`src/rtl/tmr_pkg.sv`:
```
// Shared types for the TMR scrub-and-repair controller: FSM states,
// replica identifiers and vote masks.
package tmr_pkg;

  typedef enum logic [2:0] {
    ST_MONITOR,
    ST_REQUEST,
    ST_RECONFIG,
    ST_SETTLE,
    ST_FAILED
  } state_e;

  typedef logic [1:0] rid_t;
  typedef logic [2:0] mask_t;

  function automatic mask_t id2mask(input rid_t id);
    return mask_t'(3'b001 << id);
  endfunction

endpackage

```
`src/rtl/tmr_vote3.sv`:
```
// Combinational word-level 2-of-3 vote with optional exclusion of one replica.
// Reports whether the vote lacks a majority and which replicas disagree with it.
module tmr_vote3 #(
  parameter int WIDTH = 1
) (
  input  logic [WIDTH-1:0] r0_i,
  input  logic [WIDTH-1:0] r1_i,
  input  logic [WIDTH-1:0] r2_i,
  input  logic [2:0]       mask_i,
  output logic [WIDTH-1:0] vote_o,
  output logic             unc_o,
  output logic [2:0]       dis_o
);

  always_comb begin
    vote_o = r0_i;
    unc_o  = 1'b0;
    case (mask_i)
      // With one replica excluded, the lower-index survivor wins a tie.
      3'b001: begin
        vote_o = r1_i;
        unc_o  = (r1_i != r2_i);
      end
      3'b010: begin
        vote_o = r0_i;
        unc_o  = (r0_i != r2_i);
      end
      3'b100: begin
        vote_o = r0_i;
        unc_o  = (r0_i != r1_i);
      end
      default: begin
        if ((r0_i == r1_i) || (r0_i == r2_i)) begin
          vote_o = r0_i;
        end else if (r1_i == r2_i) begin
          vote_o = r1_i;
        end else begin
          vote_o = r0_i;
          unc_o  = 1'b1;
        end
      end
    endcase
    dis_o[0] = !mask_i[0] && (r0_i != vote_o);
    dis_o[1] = !mask_i[1] && (r1_i != vote_o);
    dis_o[2] = !mask_i[2] && (r2_i != vote_o);
  end

endmodule

```
`src/rtl/tmr_reconfig_ctrl.sv`:
```
// TMR voter front-end with persistent-fault detection, replica masking and a
// req/ack/done handshake to the partial-reconfiguration engine.
module tmr_reconfig_ctrl
  import tmr_pkg::*;
#(
  parameter int WIDTH          = 1,
  parameter int THRESH         = 4,
  parameter int SETTLE_CYCLES  = 8,
  parameter int TIMEOUT_CYCLES = 1024,
  parameter int MAX_RETRY      = 2
) (
  input  logic             clk,
  input  logic             rst,
  input  logic [WIDTH-1:0] r0,
  input  logic [WIDTH-1:0] r1,
  input  logic [WIDTH-1:0] r2,
  output logic [WIDTH-1:0] out,
  output logic             uncorrectable,
  output logic [2:0]       mask,
  output logic             reconfig_req,
  output logic [1:0]       reconfig_id,
  input  logic             reconfig_ack,
  input  logic             reconfig_done,
  input  logic             reconfig_err,
  output logic             fault_perm
);

  localparam int CNT_W   = $clog2(THRESH + 1);
  localparam int CYC_MAX = (TIMEOUT_CYCLES > SETTLE_CYCLES) ? TIMEOUT_CYCLES : SETTLE_CYCLES;
  localparam int CYC_W   = $clog2(CYC_MAX + 1);
  localparam int RETRY_W = $clog2(MAX_RETRY + 2);

  localparam logic [CNT_W-1:0]   CNT_LAST  = CNT_W'(THRESH - 1);
  localparam logic [CNT_W-1:0]   CNT_SAT   = CNT_W'(THRESH);
  localparam logic [CYC_W-1:0]   TMO_LAST  = CYC_W'(TIMEOUT_CYCLES - 1);
  localparam logic [CYC_W-1:0]   SET_LAST  = CYC_W'(SETTLE_CYCLES - 1);
  localparam logic [RETRY_W-1:0] RETRY_LIM = RETRY_W'(MAX_RETRY);

  state_e                  state_q, state_d;
  mask_t                   mask_q, mask_d;
  rid_t                    id_q, id_d;
  logic [RETRY_W-1:0]      retry_q, retry_d;
  logic [CYC_W-1:0]        cyc_q, cyc_d;
  logic [2:0][CNT_W-1:0]   cnt_q, cnt_d;
  logic [WIDTH-1:0]        out_q;
  logic                    unc_q;

  logic [WIDTH-1:0]        vote;
  logic                    vote_unc;
  logic [2:0]              vote_dis;

  tmr_vote3 #(.WIDTH(WIDTH)) u_vote (
    .r0_i   (r0),
    .r1_i   (r1),
    .r2_i   (r2),
    .mask_i (mask_q),
    .vote_o (vote),
    .unc_o  (vote_unc),
    .dis_o  (vote_dis)
  );

  always_comb begin
    state_d = state_q;
    mask_d  = mask_q;
    id_d    = id_q;
    retry_d = retry_q;
    cyc_d   = cyc_q;
    cnt_d   = cnt_q;
    case (state_q)
      ST_MONITOR: begin
        // A three-way split gives no trustworthy minority, so counters hold.
        if (!vote_unc) begin
          for (int i = 0; i < 3; i++) begin
            if (!vote_dis[i]) begin
              cnt_d[i] = '0;
            end else begin
              if (cnt_q[i] != CNT_SAT) cnt_d[i] = cnt_q[i] + CNT_W'(1);
              if (cnt_q[i] == CNT_LAST) begin
                state_d = ST_REQUEST;
                id_d    = rid_t'(i);
                mask_d  = id2mask(rid_t'(i));
                retry_d = '0;
              end
            end
          end
        end
      end
      ST_REQUEST: begin
        if (reconfig_ack) begin
          state_d = ST_RECONFIG;
          cyc_d   = '0;
        end
      end
      ST_RECONFIG: begin
        if (reconfig_done && !reconfig_err) begin
          state_d = ST_SETTLE;
          cyc_d   = '0;
        end else if ((reconfig_done && reconfig_err) || (cyc_q == TMO_LAST)) begin
          if (retry_q < RETRY_LIM) begin
            retry_d = retry_q + RETRY_W'(1);
            state_d = ST_REQUEST;
          end else begin
            state_d = ST_FAILED;
          end
        end else begin
          cyc_d = cyc_q + CYC_W'(1);
        end
      end
      ST_SETTLE: begin
        if (cyc_q == SET_LAST) begin
          state_d     = ST_MONITOR;
          mask_d      = '0;
          cnt_d[id_q] = '0;
        end else begin
          cyc_d = cyc_q + CYC_W'(1);
        end
      end
      ST_FAILED: ;
      default: state_d = ST_MONITOR;
    endcase
  end

  always_ff @(posedge clk) begin
    if (rst) begin
      state_q <= ST_MONITOR;
      mask_q  <= '0;
      id_q    <= '0;
      retry_q <= '0;
      cyc_q   <= '0;
      cnt_q   <= '0;
      out_q   <= '0;
      unc_q   <= 1'b0;
    end else begin
      state_q <= state_d;
      mask_q  <= mask_d;
      id_q    <= id_d;
      retry_q <= retry_d;
      cyc_q   <= cyc_d;
      cnt_q   <= cnt_d;
      out_q   <= vote;
      unc_q   <= vote_unc;
    end
  end

  assign out           = out_q;
  assign uncorrectable = unc_q;
  assign mask          = mask_q;
  assign reconfig_id   = id_q;
  assign reconfig_req  = (state_q == ST_REQUEST);
  assign fault_perm    = (state_q == ST_FAILED);

endmodule

```
`config.mk`:
```
export PLATFORM = ihp-sg13g2
export DESIGN_NAME = tmr_reconfig_ctrl
export DESIGN_NICKNAME = d
export VERILOG_FILES = /design/src/rtl/tmr_pkg.sv /design/src/rtl/tmr_vote3.sv /design/src/rtl/tmr_reconfig_ctrl.sv
export SDC_FILE = /design/constraint.sdc
export NUM_CORES = 1
export LEC_CHECK = 0
export BUFFER_PORTS_ARGS = -buffer_cell sg13g2_buf_2
export CORE_MARGIN = 24
export CORE_UTILIZATION = 55
export CTS_BUF_LIST = sg13g2_buf_2
export CTS_CLUSTER_SIZE = 5
export DETAILED_ROUTE_END_ITERATION = 10
export PLACE_DENSITY = 0.77
export SLEW_MARGIN = 20
export SYNTH_ARGS = -nofsm -noshare
export SYNTH_HDL_FRONTEND = slang
export SYNTH_SLANG_ARGS = --single-unit
```
`constraint.sdc`:
```
create_clock -name clk -period 2.3 [get_ports clk]
set_input_delay 0.115 -clock clk [delete_from_list [all_inputs] [get_ports clk]]
set_output_delay 0.115 -clock clk [all_outputs]
set_load 0.02 [all_outputs]
```
==> results.ini, run 1 <==
[synth]
ys.flop_type = dfrbpq_1
synthCells = 304
synth_warnings = 1
syn_avg_cell_area_um2 = 14.12
ys_types = 35
synth_mux_area_share_pct = 0.8454
synth_xor_area_share_pct = 1.691
synth_comb_area_leader = simple AND/OR/NAND/NOR gates
ys_seq_area_share_pct = 36.52
syn-cell-area_um2 = 4293
synth-simple-area-share_pct = 31.03
synth-compound-area-share_pct = 21.97
synth_seq_cells = 32

[clocking]
clkLatencyLatePin_ns = 0.25
htree_num_levels = 3
numCtsBuffers = 9
ctsHoldBuffers = 0
clock-sinks = 32
clk_pin_slew_worst_paths_ns = 0.05
cts_resized = 0
postCtsSetupBuffers = 0
root_buffer = buf_2
cts_buffer_depth = 2
tritoncts = done

[floorplanning]
start_util_pct = 58.45
fp.dieArea_um2 = 18590
die_w_um = 136.3
die_h_um = 136.3
pin_count = 17
fp-row-count = 22
core_um2 = 7345
nWellTaps = 0

[placement]
dpl.hpwl_um = 6142
place_congestion = 0.4614
portBuffers = 16

[flow_run]
maxCapViolCount = 0

[worst_setup_path]
critPathTopFamily = simple AND/OR/NAND/NOR gates
cp_slowest_cell = nand4_1
crit_chain = nand4_1 > nor4_2 > nor4_2 > o21ai_1 > buf_1 > o21ai_1 > a21oi_2
crit_type = flip-flop to flip-flop
critPathLaunchType = flip-flop
crit_buf_inv = 1
cp-end-kind = flip-flop
cp_max_fo = 8
required_ns = 2.42
cp.arrival_ns = 1.71
r2r_start = cyc_q[0]$_SDFFE_PP0P_
critical-path-max-stage-delay_ns = 0.27
crit_start = cyc_q[0]$_SDFFE_PP0P_

[power]
power_frac_clock_pct = 19.9
power_density_nw_per_um2 = 219.7
p_int_uw = 851.6
power_leakage_nw = 184.5
p_sw_uw = 168.6
p_sw_share_pct = 16.52
vdd_drop_max_mv = 2.347
p_total_mw = 1.020
seqPwrFrac_pct = 74.4
pwr-share-comb_pct = 5.7

[timing]
finalCritPeriodShare_pct = 68.97
drv_fanout = 0
fmaxAchievable_mhz = 630.4
slew_headroom_pct = 85.81
period_needed_ns = 1.586
rsz0062_at_grt = false
setup_viol = 0
skew_ns = 0.01221
worst_slew_pin_slew_ns = 0.3559
hold_violations = 0
slew_viol_final = 0
tns_ns = 0

[detailed_routing]
via_count = 2263
wl_per_cell_um = 21.63
wl_um = 7807
vias_per_cell = 6.269
ant_nets = 0
drtPass1Iterations = 4
drt_iter0_markers = 141
drc = 0

[cells_and_area]
diodes = 0
syn_to_final_growth_pct = 8.199
num-fill-cells = 401
drive_gt1_share_pct = 11.36
nNetsFinal = 371

[status]
status = complete, no violations

[global_routing]
grt_overflow = 0
grt_pass1_wl_um = 12790
grt_max_degree = 9
grt_pass1_vias = 2152
antenna_found_initial = 0
grt_use_total_pct = 6.015

[hold_path]
hold_class = input port to flip-flop
hp-start = rst

layout make-up:
cell class | count | area, um^2 | area share (%)
multi-input cells | 234 | 2384 | 51.33
inverters | 23 | 125.2 | 2.695
flip-flops and latches | 32 | 1568 | 33.75
repair buffers | 31 | 254.0 | 5.469
clock buffers | 9 | 81.65 | 1.758
tie cells | 32 | 232.2 | 5.000
worst reg2reg max path, stage by stage, from the launching register on:
cell	delay, ns
dfrbpq_1	0.25
nand4_1	0.27
nor4_2	0.23
nor4_2	0.08
o21ai_1	0.20
buf_1	0.24
o21ai_1	0.13
a21oi_2	0.07
flip-flops by register name (all words and copies together), names as in the netlist:
name / flops
out: 1
cyc_q: 11
retry_q: 2
uncorrectable: 1
cnt_q: 9
mask: 3
state_q: 3
reconfig_id: 2
final timing paths:
path	to	slack [ns]	cells after the start
setup reg to reg	cyc_q[9]$_SDFFE_PP0P_	0.71	7
setup / recovery	cyc_q[9]$_SDFFE_PP0P_	0.71	7
hold / removal	cyc_q[1]$_SDFFE_PP0P_	0.04	2
hold reg to reg	cnt_q[5]$_SDFFE_PP0P_	0.32	2
placed cells by master (no fill, tap or decap), types with 13 or more instances in the layout:
cell type	synthesis	layout
buf_2	4	25
dfrbpq_1	32	32
a21oi_1	17	17
o21ai_1	36	36
nor2_1	28	28
tiehi	1	32
nor3_1	13	13
inv_1	23	23
nand2_1	21	21
buf_1	0	15
per-layer routing:
metal	routed length [um]	share of wire, %	global-route usage (%)
Metal2	4182	54	15.96
Metal3	3318	43	8.933
Metal4	306	3.9	0
Metal5	0	0	0
power by group through the flow:
| stage | Clock, mW | Combinational (mW) | Sequential [mW] |
|---|---|---|---|
| after CTS | 0.207 | 0.0567 | 0.759 |
| after global placement | 0 | 0.0555 | 0.770 |
| after floorplan | 0 | 0.0442 | 0.770 |
| after detailed placement | 0 | 0.0564 | 0.771 |
| after global routing | 0.231 | 0.0648 | 0.758 |
| final | 0.203 | 0.0581 | 0.759 |
kinds of logic (layout without fill, tap and decap cells):
kind of cell | after synthesis | in the layout
compound gates | 88 | 88
xor+xnor | 5 | 5
buf+inv | 37 | 63
flops | 32 | 32
mux | 2 | 2
other cells | 1 | 32
simple gates | 139 | 139
synthesized netlist by cell type (8+ instances only):
library cell | n | share of area [%]
dfrbpq_1 | 32 | 37
nor3_1 | 13 | 2.7
nand2b_1 | 8 | 1.7
a221oi_1 | 8 | 2.7
inv_1 | 23 | 2.9
a21oi_1 | 17 | 3.6
nor2b_1 | 11 | 2.3
and2_1 | 10 | 2.1
a21o_1 | 9 | 2.7
nor2_1 | 28 | 4.7
nand2_1 | 21 | 3.6
nor4_1 | 9 | 2.3
nand3b_1 | 8 | 2.4
a21oi_2 | 9 | 3.0
o21ai_1 | 36 | 7.6
a22oi_1 | 8 | 2.0
stage by stage:
stage	hold WS (ns)	instance area [um^2]	util [%]	worst slack (ns)	std cells
3_3_place_gp	0.3003	4563	62.13	0.7590	352
6_report	0.04004	4645	63.24	0.7136	361
5_1_grt	0.02170	4645	63.24	0.5561	361
3_5_place_dp	0.3064	4563	62.13	0.7412	352
2_1_floorplan	0.2693	4518	-	1.059	335
4_1_cts	0.04139	4645	63.24	0.7103	361
No activity file was read; power rests on OpenSTA's default activity.
==> inputs of run 2 (changes only) <==
--- a/config.mk
+++ b/config.mk
@@ -11,7 +11,7 @@
 export CTS_BUF_LIST = sg13g2_buf_2
 export CTS_CLUSTER_SIZE = 5
 export DETAILED_ROUTE_END_ITERATION = 10
-export PLACE_DENSITY = 0.77
+export PLACE_DENSITY = 0.8
 export SLEW_MARGIN = 20
 export SYNTH_ARGS = -nofsm -noshare
 export SYNTH_HDL_FRONTEND = slang
==> constraint.sdc (replaced) <==
create_clock -name clk -period 1.39 [get_ports clk]
set_input_delay 0.0695 -clock clk [delete_from_list [all_inputs] [get_ports clk]]
set_output_delay 0.0695 -clock clk [all_outputs]
set_load 0.02 [all_outputs]
==> run 2 against run 1 <==
  * Cell count is 5.8% higher
  * Setup slack worse by 0.65 ns
  * Power is 66% higher
  * Utilization is 3.0 points higher
  * Global-route usage is 0.18 points higher
  * Register-to-register slack worse by 0.63 ns
  * Sequential cell count stayed put
  * Sequential share of layout area is 1.3 points lower
  * Clock power is 67% higher
  * Via count is 4.0% higher
  * Clock-buffer cell count stayed put
  * Combinational power is 76% higher
  * Critical endpoint is now cnt_q[1]$_SDFFE_PP0P_
  * Largest cell class unchanged
  * Highest routed layer is now Metal5
==> results.ini, run 2 (same netlist as run 1, synthesis figures left out) <==
[status]
status = complete, no violations

[placement]
portBuffers = 16
place_congestion = 0.4659
dp.cells = 364
dpl.hpwl_um = 6244
pre_cts_ws_ns = -0.01465

[detailed_routing]
via_count = 2354
drt_iter0_markers = 177
drtPass1Iterations = 5
wl_um = 8121
drc = 0
vias_per_cell = 6.162
ant_nets = 0
wl_per_cell_um = 21.26

[worst_setup_path]
required_ns = 1.52
rrSetupSlack_ns = 0.08
crit_buf_inv = 3
crit_chain = dlygate4sd3_1 > buf_2 > inv_1 > nand2_1 > nor4_1 > nand3b_1 > o21ai_1 > a21o_1
rr_worst_depth = 7
r2r-end = cnt_q[5]$_SDFFE_PP0P_
cp_max_fo = 8
crit_start = rst
crit_type = input port to flip-flop
r2r_start = cyc_q[4]$_SDFFE_PP0P_
critPathTopFamily = buffers and inverters
cp.arrival_ns = 1.45
cp_slowest_cell = dlygate4sd3_1
critPathLaunchType = input port
cp-end-kind = flip-flop
critical-path-max-stage-delay_ns = 0.36

[timing]
tns_ns = 0
drv_fanout = 0
skew_ns = 0.01118
setup_viol = 0
fmaxAchievable_mhz = 755.4
worst_slew_pin_slew_ns = 0.3729
slew_headroom_pct = 85.13
hold_violations = 0
finalCritPeriodShare_pct = 95.24
period_needed_ns = 1.324
slew_viol_final = 0
worst_slack_ns = 0.06612

[clocking]
cts_buffer_depth = 2
root_buffer = buf_2
clock-sinks = 32
clkLatencyLatePin_ns = 0.25
tritoncts = done
htree_num_levels = 3
clk_pin_slew_worst_paths_ns = 0.05
numCtsBuffers = 9

[global_routing]
grt_pass1_wl_um = 13030
grt_max_degree = 9
grt_use_total_pct = 6.192
grt_pass1_vias = 2284
grt_overflow = 0
antenna_found_initial = 0

[floorplanning]
core_um2 = 7345
nWellTaps = 0
fp.dieArea_um2 = 18590
start_util_pct = 58.45
pin_count = 17
die_w_um = 136.3
die_h_um = 136.3
fp-row-count = 22

[cells_and_area]
largest_reg_flops = 11
syn_to_final_growth_pct = 13.40
nNetsFinal = 392
mostFrequentLayoutCells = o21ai_1 (36), tiehi (32), buf_2 (30)
fin_cells = 382
reg.largest.list = cyc_q x11, cnt_q x9
drive_gt1_share_pct = 14.40
final_common_cell = o21ai_1
diodes = 0
top_register = cyc_q

[power]
p_total_mw = 1.698
power_leakage_nw = 174.5
power_density_nw_per_um2 = 348.7
vdd_drop_max_mv = 2.580

[hold_path]
hold_class = input port to flip-flop
holdPathStages = 3
hp-start = r0
holdPathEnd = out$_SDFF_PP0_

[flow_run]
maxCapViolCount = 0

## run 2: area by class of cell
class                   count  area [um^2]
inverters                  23        125.2
tie cells                  32        232.2
repair buffers             52        433.6
clock buffers               9        81.65
flip-flops and latches     32         1579
fillers                   389         2477
multi-input cells         234         2417
## run 2: worst reg2reg max path: cells and delay by family (launching register included)
kind / cells / stage delay [ns]
AO/OA/AOI/OAI: 3 / 0.37
buffers and inverters: 1 / 0.09
flip-flops: 1 / 0.22
multiplexers: 1 / 0.18
AND/OR/NAND/NOR: 2 / 0.33
## run 2: per-stage QoR
step           cell area, um^2  hold slack, ns  utilization [%]
5_1_grt                   4868         0.02839            66.28
3_3_place_gp              4652          0.2686            63.34
6_report                  4868         0.05676            66.28
3_5_place_dp              4652          0.2687            63.34
2_1_floorplan             4518          0.2238                -
4_1_cts                   4777         0.03394            65.04
## run 2: timing repair
| action | in CTS | in global routing |
|---|---|---|
| hold buffers | 2 | 0 |
| resized for setup | 1 | 11 |
| endpoints found under the setup margin | 8 | 20 |
| setup buffers | 1 | 6 |
| hold endpoints to repair | 2 | 0 |
| pin swaps | 2 | 7 |
## run 2: routing by layer
| metal | vias up | track usage (%) | routed length (um) |
|---|---|---|---|
| Metal4 | 2 | 0.02534 | 365 |
| Metal1 | 1227 | - | - |
| Metal2 | 1053 | 16.01 | 4397 |
| Metal5 | - | 0 | 8 |
| Metal3 | 72 | 9.499 | 3350 |
## run 2: how the worst max path moves through the flow
stage                                   to  depth (start not counted)  slack (ns)
floorplan             mask[1]$_SDFFE_PP0P_                          7        0.15
global placement     cnt_q[6]$_SDFFE_PP0P_                          6        0.03
detailed placement  cyc_q[10]$_SDFFE_PP0P_                          7       -0.01
CTS                 cyc_q[10]$_SDFFE_PP0P_                          7       0.009
global route        cyc_q[10]$_SDFFE_PP0P_                          7       -0.02
finish               cnt_q[1]$_SDFFE_PP0P_                          8        0.07
## run 2: power by group
group | internal (mW) | switching, mW
sequential | 1.25 | 0.00570
clock | 0.127 | 0.213
combinational | 0.0361 | 0.0655
==> inputs of run 3 (changes only) <==
--- a/config.mk
+++ b/config.mk
@@ -15,4 +15,5 @@
 export SLEW_MARGIN = 20
 export SYNTH_ARGS = -nofsm -noshare
 export SYNTH_HDL_FRONTEND = slang
+export SYNTH_HIERARCHICAL = 1
 export SYNTH_SLANG_ARGS = --single-unit
==> run 3 against run 2 <==
  * First-iteration DRC count shrank 6.8%
  * Sequential power is essentially flat
  * Hold slack gained 0.075 ns
  * Clock-buffer cell count grew 7
  * Critical path depth shrank 1
  * Critical endpoint is now cyc_q[1]$_SDFFE_PP0P_
  * Largest cell class unchanged
  * Largest power group unchanged
  * Highest routed layer is now Metal4
==> results.ini, run 3 <==
[floorplanning]
pin_count = 17
die_h_um = 134.3
core_um2 = 7145
fp-row-count = 22
fp.dieArea_um2 = 18050
start_util_pct = 57.39
nWellTaps = 0
die_w_um = 134.3

[synth]
syn_avg_cell_area_um2 = 13.81
syn-cell-area_um2 = 4101
ys_top_cells_by_area = dfrbpq_1 (38%), a21oi_1 (5.8%), nor2_1 (5.3%)
ys_types = 32
synth_warnings = 4
synthCells = 297
ys.flop_type = dfrbpq_1
ys_seq_area_share_pct = 38.23
synth_seq_cells = 32
synth.most_common_cell = dfrbpq_1
netlist.area_leader.share_pct = 38.23
ys_top_cells_by_count = dfrbpq_1 (32), nor2_1 (30), nand2_1 (27)
synth_area_leader_cell = dfrbpq_1

[cells_and_area]
syn_to_final_growth_pct = 21.64
drive_gt1_share_pct = 16.34
fin_cells = 404
diodes = 0
design_area_um2 = 4988
nNetsFinal = 407
reg.largest.list = cyc_q x11, cnt_q x9
top_register = cyc_q
final_common_cell = buf_1
largest_reg_flops = 11
mostFrequentLayoutCells = buf_1 (49), buf_2 (39), tiehi (32)

[detailed_routing]
drc = 0
wl_um = 7794
wl_per_cell_um = 19.29
ant_nets = 0
drtPass1Iterations = 4
drt_iter0_markers = 165
vias_per_cell = 5.958
via_count = 2407

[timing]
drv_fanout = 0
slew_headroom_pct = 83.21
rsz0062_at_grt = true
tns_ns = 0
hold_violations = 0
hold-worst-slack_ns = 0.1319
worst_slew_pin_slew_ns = 0.4211
fmaxAchievable_mhz = 721.2
finalCritPeriodShare_pct = 99.75
slew_viol_final = 0
skew_ns = 0.01375
worst_slack_ns = 0.003454
setup_viol = 0
period_needed_ns = 1.387

[clocking]
clk_pin_slew_worst_paths_ns = 0.07
tritoncts = done
root_buffer = buf_2
numCtsBuffers = 9
cts_buffer_depth = 2
htree_num_levels = 3
clkLatencyLatePin_ns = 0.24
clock-sinks = 32

[placement]
placedInstanceArea_um2 = 4623
place_congestion = 0.4905
portBuffers = 16
dpl.hpwl_um = 5797
dp.cells = 373
pre_cts_ws_ns = -0.04799

[global_routing]
antenna_found_initial = 0
grt_use_total_pct = 6.016
grt_max_degree = 9
grt_pass1_wl_um = 12600
grt_pass1_vias = 2259
grt_overflow = 0

[worst_setup_path]
required_ns = 1.50
crit_type = flip-flop to flip-flop
cp.arrival_ns = 1.50
cp_max_fo = 4
rr_worst_depth = 7
cp-end-kind = flip-flop
critPathLaunchType = flip-flop

[hold_path]
hold_class = input port to flip-flop
holdPathStages = 5

[power]
power_density_nw_per_um2 = 363.8
power_leakage_nw = 158.3
vdd_drop_max_mv = 2.617

[status]
status = complete, no violations

[flow_run]
maxCapViolCount = 0

run 3: cell count changes in the layout (fill, tap and decap cells not counted), moves of 5 or more:
cell,change
nor4_2,-5
nand4_1,+5
inv_1,-8
nor2b_1,+5
a21o_1,-7
a221oi_1,+6
o21ai_1,-18
buf_2,+9
a21oi_2,-8
buf_1,+20
a21oi_1,+8
nor3_1,+6
run 3: path summary, 6_finish.rpt:
| path | slack (ns) | end | from |
|---|---|---|---|
| worst max-delay path | 0.003 | cyc_q[1]$_SDFFE_PP0P_ | cyc_q[4]$_SDFFE_PP0P_ |
| worst min-delay path | 0.13 | state_q[0]$_SDFFE_PP0P_ | reconfig_ack |
| worst max register to register | 0.003 | cyc_q[1]$_SDFFE_PP0P_ | cyc_q[4]$_SDFFE_PP0P_ |
| worst min register to register | 0.32 | cyc_q[10]$_SDFFE_PP0P_ | cyc_q[10]$_SDFFE_PP0P_ |
run 3: cells by family after synthesis:
group           count (synthesis)  share of synthesized area, %
flops                          32                         38.23
simple gates                  158                         34.78
mux                             3                         1.328
other cells                     1                        0.1770
compound gates                 67                         17.21
xor+xnor                        4                         1.416
buf+inv                        32                         6.859
run 3: cell type report:
class,count,area (um^2)
repair buffers,76,633.2
inverters,16,88.91
clock buffers,16,145.2
tie cells,32,232.2
multi-input cells,232,2308
flip-flops and latches,32,1580
fillers,352,2157
run 3: repair_timing:
| item | CTS | global route |
|---|---|---|
| pin swaps | 0 | 19 |
| setup buffers | 0 | 14 |
| gates resized for setup | 1 | 23 |
| hold buffers | 1 | 0 |
| setup endpoints to repair | 6 | 25 |
| hold endpoints to repair | 2 | 0 |
run 3: per-layer routing:
metal,wire length (um),global-route usage (%),vias to the layer above
Metal1,-,-,1252
Metal2,4148,15.61,1054
Metal3,3096,9.004,101
Metal4,548,0.2593,0
Metal5,0,0,-
run 3: worst max-delay path: stages, from the launching register on:
cell and delay (ns):
dfrbpq_2 0.21, or4_1 0.22, or3_1 0.16, a22oi_1 0.20, nand3_1 0.22, buf_2 0.15, nand3_1 0.05, o21ai_1 0.06
run 3: where the power goes:
part	internal (mW)	total, mW	switching (mW)
clock network	0.222	0.443	0.220
registers	1.25	1.26	0.00700
logic	0.0454	0.115	0.0694
total	1.52	1.81	0.297
run 3: through the flow:
step	utilization [%]	total power, mW
global placement	64.70	1.381
floorplan	-	1.362
finish	69.81	1.815
global route	69.81	1.881
CTS	66.99	1.819
detailed placement	64.70	1.384
